## src/rtl/jts16_trackball_rd.sv

```systemverilog
// CPU-side readout of the eight 12-bit trackball counters.
// Each channel is read as a byte-wide pair of registers. Each channel has:
//   - a CPU-settable zero point (base)
//   - a low-read snapshot, so the following high read returns the same sample
//   - a sticky "moved" flag, shown in bit 7 of the high byte
// Ports:
//   clk, rst          clock, asynchronous active-high reset
//   trackball0..7_i   absolute counters from the accumulator (wrap mod 4096)
//   cs_i              access strobe (level); one access per rising edge
//   rnw_i             1 = read, 0 = write
//   addr_i            [3:1] channel, [0] 0 = low byte, 1 = high byte
//   din_i             write data; bit 0 enables the global clear on a high-byte write
//   dout_o            registered read data, held until the next read access
module jts16_trackball_rd (
  input  logic        clk,
  input  logic        rst,
  input  logic [11:0] trackball0_i,
  input  logic [11:0] trackball1_i,
  input  logic [11:0] trackball2_i,
  input  logic [11:0] trackball3_i,
  input  logic [11:0] trackball4_i,
  input  logic [11:0] trackball5_i,
  input  logic [11:0] trackball6_i,
  input  logic [11:0] trackball7_i,
  input  logic        cs_i,
  input  logic        rnw_i,
  input  logic [3:0]  addr_i,
  input  logic [7:0]  din_i,
  output logic [7:0]  dout_o
);

  logic [7:0][11:0] tb;
  logic [7:0][11:0] rel;
  logic [7:0][11:0] base_q, base_d;
  logic [7:0][11:0] snap_q, snap_d;
  logic [7:0][11:0] prev_q;
  logic [7:0]       latched_q, latched_d;
  logic [7:0]       moved_q, moved_d;
  logic [7:0]       dout_q, dout_d;
  logic             primed_q, csl_q;

  logic       access, rd_lo, rd_hi, wr_lo, wr_all;
  logic [2:0] ch;
  logic       sel, zero, changed;
  logic [11:0] hi_val;

  assign tb = {trackball7_i, trackball6_i, trackball5_i, trackball4_i,
               trackball3_i, trackball2_i, trackball1_i, trackball0_i};

  always_comb begin
    // The priming cycle after reset never counts as an access, so a cs held
    // high through reset release is ignored.
    access  = cs_i & ~csl_q & primed_q;
    ch      = addr_i[3:1];
    rd_lo   = access &  rnw_i & ~addr_i[0];
    rd_hi   = access &  rnw_i &  addr_i[0];
    wr_lo   = access & ~rnw_i & ~addr_i[0];
    wr_all  = access & ~rnw_i &  addr_i[0] & din_i[0];

    base_d    = base_q;
    snap_d    = snap_q;
    latched_d = latched_q;
    moved_d   = moved_q;
    sel       = 1'b0;
    zero      = 1'b0;
    changed   = 1'b0;

    for (int unsigned i = 0; i < 8; i++) begin
      rel[i]  = tb[i] - base_q[i];
      sel     = (ch == i[2:0]);
      zero    = (wr_lo & sel) | wr_all;
      changed = primed_q & (tb[i] != prev_q[i]);

      if (zero) base_d[i] = tb[i];
      if (rd_lo & sel) snap_d[i] = rel[i];

      if (zero || (rd_hi && sel)) latched_d[i] = 1'b0;
      else if (rd_lo && sel)      latched_d[i] = 1'b1;

      // Zeroing beats a same-cycle move; a move beats the high-read clear.
      if (zero)                  moved_d[i] = 1'b0;
      else if (changed)          moved_d[i] = 1'b1;
      else if (rd_hi && sel)     moved_d[i] = 1'b0;
    end

    hi_val = latched_q[ch] ? snap_q[ch] : rel[ch];
    dout_d = dout_q;
    if (rd_lo)      dout_d = rel[ch][7:0];
    else if (rd_hi) dout_d = {moved_q[ch], 3'b000, hi_val[11:8]};
  end

  always_ff @(posedge clk or posedge rst) begin
    if (rst) begin
      base_q    <= '0;
      snap_q    <= '0;
      prev_q    <= '0;
      latched_q <= '0;
      moved_q   <= '0;
      dout_q    <= '0;
      primed_q  <= 1'b0;
      csl_q     <= 1'b0;
    end else begin
      base_q    <= base_d;
      snap_q    <= snap_d;
      prev_q    <= tb;
      latched_q <= latched_d;
      moved_q   <= moved_d;
      dout_q    <= dout_d;
      primed_q  <= 1'b1;
      csl_q     <= cs_i;
    end
  end

  assign dout_o = dout_q;

endmodule

```

## config.mk

```make
export PLATFORM = asap7
export DESIGN_NAME = jts16_trackball_rd
export DESIGN_NICKNAME = d
export VERILOG_FILES = /design/src/rtl/jts16_trackball_rd.sv
export SDC_FILE = /design/constraint.sdc
export NUM_CORES = 1
export LEC_CHECK = 0
export BUFFER_PORTS_ARGS = -buffer_cell BUFx4_ASAP7_75t_R
export CAP_MARGIN = 20
export CORE_MARGIN = 2
export CORE_UTILIZATION = 25
export CORNER = WC
export CTS_CLUSTER_DIAMETER = 15
export DETAILED_ROUTE_END_ITERATION = 12
export HOLD_SLACK_MARGIN = 12.0
export PLACE_DENSITY = 0.4
export SETUP_SLACK_MARGIN = 50.0
export SLEW_MARGIN = 40
export SYNTH_ARGS = -nofsm -noshare
export SYNTH_HDL_FRONTEND = slang
export SYNTH_SLANG_ARGS = --single-unit
```

## constraint.sdc

```tcl
# times in ps, capacitances in fF
create_clock -name clk -period 1862 [get_ports clk]
set_clock_uncertainty 5 [all_clocks]
set_input_delay 186.2 -clock clk [delete_from_list [all_inputs] [get_ports clk]]
set_output_delay 186.2 -clock clk [all_outputs]
set_load 1 [all_outputs]
```

==> results of run 1 <==
[critical path: stages]
cell and delay [ps]:
BUFx4 79, INVx2 64, BUFx2 64, BUFx6f 41
BUFx6f 38, NAND2x1 45, OA22x2 53, AOI21x1 42
AO21x1 48, AO221x1 52, OA21x2 38, OR3x1 41
[stage by stage]
step	cells	hold WS (ps)	util [%]
after floorplan	1860	73.85	-
after global placement	2169	84.14	27.79
after detailed placement	2180	84.28	28.03
after CTS	2212	58.61	28.78
after global routing	2234	55.61	29.14
final	2234	68.30	29.14
[Yosys cell counts, types with 9 or more instances]
| cell type | number |
|---|---|
| DFFASRHQNx1 | 250 |
| AO21x1 | 202 |
| XOR2x2 | 142 |
| NOR2x1 | 136 |
| XNOR2x2 | 116 |
| BUFx2 | 103 |
| AND2x2 | 70 |
| INVx1 | 66 |
| NAND2x1 | 61 |
| OA21x2 | 55 |
| OA211x2 | 50 |
| OR2x2 | 34 |
| MAJx2 | 33 |
| AO221x1 | 32 |
| OR3x1 | 28 |
| AO22x1 | 25 |
| AND3x1 | 23 |
| OA22x2 | 22 |
| AOI21x1 | 21 |
| AND4x1 | 19 |
| OAI21x1 | 16 |
| AND5x1 | 15 |
| AOI211x1 | 10 |
| AO211x2 | 9 |
| AO32x1 | 9 |
[layout make-up]
| class | instances | area, sq um |
|---|---|---|
| clock buffers | 22 | 6.080 |
| fillers | 4452 | 688.0 |
| tie cells | 251 | 10.98 |
| multi-input cells | 1185 | 139.9 |
| repair buffers | 162 | 18.66 |
| clock inverters | 10 | 1.166 |
| inverters | 66 | 2.945 |
| well taps | 288 | 8.398 |
| flip-flops and latches | 250 | 94.77 |
[kinds of logic after synthesis]
family | synth area share (%)
other | 0.01780
buffers and inverters | 4.492
DFF | 38.57
AOI/OAI and AO/OA | 23.03
and+or+nand+nor | 14.62
xor gates and xnor gates | 16.84
adders and majority gates | 2.427
[report_power, final]
| group | switching (mW) | internal, mW | leakage (nW) |
|---|---|---|---|
| Sequential | 0.0295 | 0.136 | 639 |
| Combinational | 0.0886 | 0.129 | 1850 |
| Clock | 0.0504 | 0.0560 | 146 |
[metal layers]
layer	vias to the layer above	routed length [um]	share of wire, %
M1	5995	-	-
M2	9571	2717	44
M3	553	2817	46
M4	104	373	6.1
M5	0	208	3.4
M6	0	0	0
M7	-	0	0
[flip-flops by register name, indices dropped and copies added (netlist names)]
register and cells:
snap_q 32, prev_q 96, primed_q 1, latched_q 8, moved_q 8, csl_q 1, dout_o 8, base_q 96
[worst max-delay path by stage]
stage | start | endpoint | depth (start not counted) | slack [ps]
floorplan | rst | base_q[0] | 1 | 457
finish | addr_i[1] | dout_o[2] | 12 | 1158
detailed placement | addr_i[1] | dout_o[2] | 10 | 1036
global placement | addr_i[1] | dout_o[2] | 10 | 1047
global route | addr_i[1] | dout_o[2] | 12 | 1149
CTS | addr_i[1] | dout_o[2] | 10 | 1166
==> impl_metrics.toml, run 1 <==
[power_and_ir_drop]
finalPower_mw = 0.4919
leakage_nw = 2637
ir_drop_uv = 607.8
power_density_nw_per_um2 = 1739

[setup_path]
r2r_setup_slack_ps = 1199
path_class = "in2reg"
cp_data_required_time_ps = 1968
rr_worst_depth = 9
r2r-start = "base_q[26]"
arrival_ps = 810
worst-path-max-fanout = 43
reg2reg_to = "dout_o[3]"
end_kind = "register"
startpoint_type = "primary input"

[sta]
hold_violations = 0
setup_ws_ps = 1158
tightest_slew_ps = 159.4
setup_tns_ps = 0
finalCriticalPeriod_ps = 703.6
finalCritPeriodShare_pct = 37.79
rsz0062_at_grt = "false"
fmax_mhz = 1421
setup_viol = 0
final_max_slew_viol_count = 0
slew_headroom_pct = 50.18

[cells_and_area]
final_nets = 2055
drive_gt1_share_pct = 38.75
diodes = 0
mostFrequentLayoutCells = "TIEHIx1 (251), DFFASRHQNx1 (250), AO21x1 (202)"
fin_area_sq_um = 282.9
area_delta_synth_final_pct = 15.12
layout_commonest_cell = "TIEHIx1"

[placement]
preCtsSetupSlack_ps = 1036
dp_hpwl_um = 4653
placed_area_sq_um = 272.1
io_buffers = 112
gp_congestion = 0.5793

[routing]
num_vias = 16220
drt_iter0_drc = 454
first_pass_iters = 5
wire_per_inst_um = 2.738
drcViolationCount = 0
ant_nets = 0
routed_wl_um = 6117
routed_via_density = 7.262

[logic_synthesis]
synth_seq_cells = 250
synthesis.area_sq_um = 245.7
synth_ff_type = "DFFASRHQNx1"
synth_warnings = 1
yosys.area.top_type = "DFFASRHQNx1"
yosysTopAreaCellShare_pct = 38.57
synth.distinct_cells = 45
synth-seq-area-share_pct = 38.57
syn_avg_cell_area_sq_um = 0.1526
synth_area_leaders = "DFFASRHQNx1 (39%), XOR2x2 (9.3%), XNOR2x2 (7.6%), AO21x1 (7.2%), NOR2x1 (4.8%)"
async_flop_share_pct = 100.0
syn_inst = 1610

[floorplan]
start_util_pct = 25.31
die_area_sq_um = 1250
die_y_um = 35.35
dieWidth_um = 35.35
pin_count = 120
core_sq_um = 970.8
row_count = 115

[clocking]
hold_buffers = 0
cts_tree = "done"
postCtsSetupBuffers = 0
root_buffer = "BUFx8"
cts_max_path_buffers = 3
cts.htree.levels = 1
cts_made_buffers = 19
path_clk_slew_ps = 22
clock_latency_ps = 129
cts_resized = 0
cts.sinks = 250

[grt]
grt_max_degree = 56
busiest_layer = "M2"
m4_usage_pct = 1.395
grt_pass1_wl_um = 8893
grt.total_usage_pct = 5.637
use_m2_pct = 13.96
gr-total-overflow = 0
grt_pass1_vias = 14110
grt_util_m3_pct = 10.78

[hold_path]
hold_class = "in2reg"
whs_path_depth = 1
hp-start = "cs_i"
whs_endpoint = "csl_q"

[run_status]
status = "completed"

[run]
max_cap_violations = 0
No activity file was read; power rests on OpenSTA's default activity.
==> run 2, diff against run 1 <==
Clock period 1862 ps to 733 ps, I/O delays scaled along.
==> run 2 against run 1 <==
  * Register-to-register slack worse by 1100 ps
  * Die area stayed put
  * Utilization is 2.1 points higher
  * Largest power group unchanged
==> impl_metrics.toml, run 2 (synthesis gave the netlist of run 1 again) <==
[placement]
preCtsSetupSlack_ps = 79.65
dp_hpwl_um = 4754
io_buffers = 112
placed_area_sq_um = 271.1
gp_congestion = 0.5774
dpl.cell_count = 2179

[routing]
dr_wl_m4_um = 340
maxUsedRoutingLayer = "M5"
routed_wl_um = 6544
wl_m3_um = 3129
num_vias = 17380
first_pass_iters = 4
wire_per_inst_um = 2.600
routed_via_density = 6.907
drt_iter0_drc = 428
wl_m2_um = 2885
ant_nets = 0
drcViolationCount = 0

[cells_and_area]
area_delta_synth_final_pct = 23.43
layout_commonest_cell = "BUFx2"
final_nets = 2336
utilization_pct = 31.24
top_regs = "base_q (96), prev_q (96), snap_q (32)"
diodes = 0
drive_gt1_share_pct = 46.52
fin_area_sq_um = 303.3
stdcell_count = 2517
mostFrequentLayoutCells = "BUFx2 (302), TIEHIx1 (251), DFFASRHQNx1 (250)"

[grt]
grt.total_usage_pct = 6.111
grt_pass1_vias = 15790
gr-total-overflow = 0
grt_pass1_wl_um = 9708
grt_max_degree = 65

[setup_path]
crit_path_start = "base_q[48]"
path_class = "reg2reg"
arrival_ps = 770
endpoint = "dout_o[0]"
worst-path-max-fanout = 4
reg2reg_to = "dout_o[0]"
r2r-start = "base_q[48]"
critPathTopFamily = "compound AO/OA/AOI/OAI gates"
rr_worst_depth = 11
end_kind = "register"
r2r_setup_slack_ps = 73
max_stage_delay_ps = 119
slowest_stage = "DFFASRHQNx1"
crit_cells = 11
startpoint_type = "register"
cp_data_required_time_ps = 843
critPathBufInv = 0
path_cells = "NOR2x1 > FAx1 > AO21x1 > AO221x1 > OA211x2 > OR3x1 > XOR2x2 > AO21x1 > AO221x1 > OA211x2 > OR3x1"

[clocking]
cts_max_path_buffers = 3
cts_tree = "done"
path_clk_slew_ps = 22
clock_latency_ps = 132
cts.htree.levels = 1
cts_resized = 0
cts.sinks = 250
cts_made_buffers = 19
root_buffer = "BUFx8"

[sta]
final_max_slew_viol_count = 0
setup_viol = 0
setup_ws_ps = 72.88
finalCritPeriodShare_pct = 90.06
rsz0062_at_grt = "false"
fmax_mhz = 1515
hold_violations = 0
hold_ws_ps = 16.60
tightest_slew_ps = 163.0
setup_tns_ps = 0
finalCriticalPeriod_ps = 660.1
slew_headroom_pct = 49.06

[power_and_ir_drop]
leakage_nw = 2885
finalPower_mw = 1.283
ir_drop_uv = 1463
power_density_nw_per_um2 = 4232

[floorplan]
dieWidth_um = 35.35
row_count = 115
core_sq_um = 970.8
die_area_sq_um = 1250
pin_count = 120
start_util_pct = 25.31
die_y_um = 35.35

[run_status]
status = "completed"

[run]
max_cap_violations = 0

[hold_path]
hold_class = "in2reg"
whs_path_depth = 3
==> run 2: cell types whose count changed in the layout (fill, tap and decap cells not counted), moves of 4 or more <==
cell / change
BUFx3: +4
BUFx6f: -11
BUFx10: +4
BUFx2: +287
==> run 2: metal layers <==
layer	vias to the layer above	global-route usage, %
M1	6558	-
M2	10120	15.23
M3	614	12.03
M4	92	1.289
M5	0	1.162
M6	0	0
M7	-	0
==> run 2: worst min-delay path by stage <==
stage,startpoint,endpoint,slack (ps)
2_1_floorplan,cs_i,csl_q,49
3_3_place_gp,moved_q[4],moved_q[4],83
3_5_place_dp,moved_q[4],moved_q[4],84
4_1_cts,trackball2_i[2],prev_q[26],12
5_1_grt,trackball6_i[3],prev_q[75],12
6_report,trackball3_i[0],prev_q[36],17
==> run 2: what timing repair did <==
action / in CTS / in global routing
hold endpoints to repair: 227 / 2
endpoints found under the setup margin: 0 / 1
setup buffers: 0 / 1
hold buffers: 281 / 2
==> run 2: cell type report <==
class                      instances  area, sq um
tie                              251        10.98
inverter                          66        2.974
tap                              288        8.398
timing repair buffer             443        38.72
clock inverter                     8       0.8019
fill                            4565        667.5
multi-input combinational       1185        139.9
sequential                       250        94.77
clock buffer                      26        6.765
==> run 2: worst register-to-register path: cells and delay by family, from the launching register on <==
family,cells,stage delay (ps)
DFF,1,119
AOI/OAI and AO/OA,6,288
adders and majority gates,1,41
xor gates and xnor gates,1,56
and+or+nand+nor,3,134
==> run 2: power breakdown <==
group | leakage [nW] | switching [mW] | internal [mW] | total, mW
logic | 2090 | 0.234 | 0.343 | 0.580
registers | 639 | 0.0752 | 0.345 | 0.421
clock network | 158 | 0.127 | 0.156 | 0.283
==> run 3, diff against run 2 <==
Settings changed: CORE_UTILIZATION 25 to 55, PLACE_DENSITY 0.4 to 0.73.
==> run 3 against run 2 <==
  * Sequential cell count unchanged
  * Maximum frequency increased by 0.18%
  * Critical endpoint is now dout_o[3]
  * Setup slack improved by 1.2 ps
  * Power is 0.56% lower
  * Die area fell by 49%
  * First-iteration DRC count up 15%
  * Sequential share of layout area is 0.45 points higher
  * Largest power group unchanged
  * Combinational power decreased by 1%
  * Clock power barely moved
  * Via count grew 4.5%
  * Sequential power about the same
==> impl_metrics.toml, run 3 (synthesis gave the netlist of run 1 again) <==
[sta]
finalCritPeriodShare_pct = 89.90
hold_violations = 0
hold_ws_ps = 24.44
setup_viol = 0
slew_headroom_pct = 43.06
setup_tns_ps = 0
setup_ws_ps = 74.06
fmax_mhz = 1518
rsz0062_at_grt = "false"
finalCriticalPeriod_ps = 658.9
tightest_slew_ps = 182.2
final_max_slew_viol_count = 0

[routing]
drcViolationCount = 0
num_vias = 18170
ant_nets = 0
wire_per_inst_um = 2.380
routed_wl_um = 5728
first_pass_iters = 7
routed_via_density = 7.549
drt_iter0_drc = 494

[setup_path]
crit_path_start = "base_q[26]"
critPathBufInv = 0
critPathTopFamily = "compound AO/OA/AOI/OAI gates"
crit_cells = 9
arrival_ps = 784
end_kind = "register"
cp_data_required_time_ps = 858
slowest_stage = "DFFASRHQNx1"
endpoint = "dout_o[3]"
startpoint_type = "register"
reg2reg_to = "dout_o[3]"
path_cells = "OA211x2 > OR3x1 > AO221x1 > AO221x2 > OA211x2 > OR3x1 > AND3x1 > OR5x1 > OA31x2"
max_stage_delay_ps = 126
rr_worst_depth = 9
r2r_setup_slack_ps = 74
r2r-start = "base_q[26]"
path_class = "reg2reg"
worst-path-max-fanout = 7

[cells_and_area]
layout_commonest_cell = "BUFx2"
final_nets = 2351
drive_gt1_share_pct = 47.09
mostFrequentLayoutCells = "BUFx2 (320), TIEHIx1 (251), DFFASRHQNx1 (250)"
area_delta_synth_final_pct = 21.67
diodes = 0
fin_area_sq_um = 298.9
top_regs = "base_q (96), prev_q (96), snap_q (32)"

[clocking]
clock_latency_ps = 142
cts.htree.levels = 2
cts.sinks = 250
root_buffer = "BUFx4"
cts_tree = "done"
cts_made_buffers = 34
path_clk_slew_ps = 22
cts_max_path_buffers = 3

[run_status]
status = "completed"

[power_and_ir_drop]
power_density_nw_per_um2 = 4269
ir_drop_uv = 2338
leakage_nw = 2837

[grt]
grt_pass1_vias = 16450
grt_pass1_wl_um = 8826
grt_max_degree = 76
gr-total-overflow = 0
grt.total_usage_pct = 10.64

[hold_path]
hold_class = "in2reg"

[placement]
io_buffers = 112
preCtsSetupSlack_ps = 85.22
dp_hpwl_um = 3892
gp_congestion = 0.5850
placed_area_sq_um = 267.2

[floorplan]
die_area_sq_um = 631.8
core_sq_um = 437.8
row_count = 77
start_util_pct = 56.12
pin_count = 120
dieWidth_um = 25.14
die_y_um = 25.14

[run]
max_cap_violations = 0
run 3: cell types whose count changed in the layout (fill, tap and decap cells not counted), sizes merged:
cell and delta:
BUF +30, INV -6
run 3: worst min-delay path by stage:
stage,depth (start not counted),to,startpoint,slack (ps)
CTS,3,dout_o[6],addr_i[2],12
global route,4,csl_q,cs_i,12
finish,4,csl_q,cs_i,24
global placement,1,snap_q[92],snap_q[92],81
floorplan,0,csl_q,cs_i,49
detailed placement,1,snap_q[92],snap_q[92],81
run 3: routing by layer:
layer  track usage [%]  vias up  wire length, um
M7                   0        -                0
M6                   0        0                0
M5               2.614        2              189
M4               2.620      145              648
M3               21.99     1172             2870
M2               24.63    10250             2019
M1                   -     6597                -
run 3: timing repair:
item | CTS | global route
hold buffers | 296 | 1
gates resized for setup | 0 | 0
endpoints found under the hold margin | 276 | 1
setup buffers | 0 | 0
run 3: worst register-to-register path: cells and delay by family (launching register included):
kind               cells  stage delay (ps)
AOI/OAI and AO/OA      5              295
and+or+nand+nor        4              223
DFF                    1              126
run 3: through the flow:
step	util, %	power, mW	std cells
2_1_floorplan	-	0.8900	1860
3_3_place_gp	60.79	0.9622	2037
3_5_place_dp	61.04	0.9685	2044
4_1_cts	67.93	1.274	2398
5_1_grt	68.28	1.319	2407
6_report	68.28	1.276	2407
run 3: final cells by class:
| cell class | instances | area [sq um] |
|---|---|---|
| sequential | 250 | 94.77 |
| timing repair buffer | 443 | 37.28 |
| clock inverter | 2 | 0.1458 |
| clock buffer | 56 | 8.456 |
| fill | 2131 | 138.9 |
| tap | 154 | 4.491 |
| multi-input combinational | 1185 | 139.9 |
| inverter | 66 | 2.974 |
| tie | 251 | 10.98 |
run 3: where the power goes:
group / total (mW) / internal [mW] / leakage [nW] / switching (mW)
Combinational: 0.572 / 0.341 / 2040 / 0.229
Clock: 0.285 / 0.169 / 157 / 0.115
Sequential: 0.419 / 0.345 / 639 / 0.0743
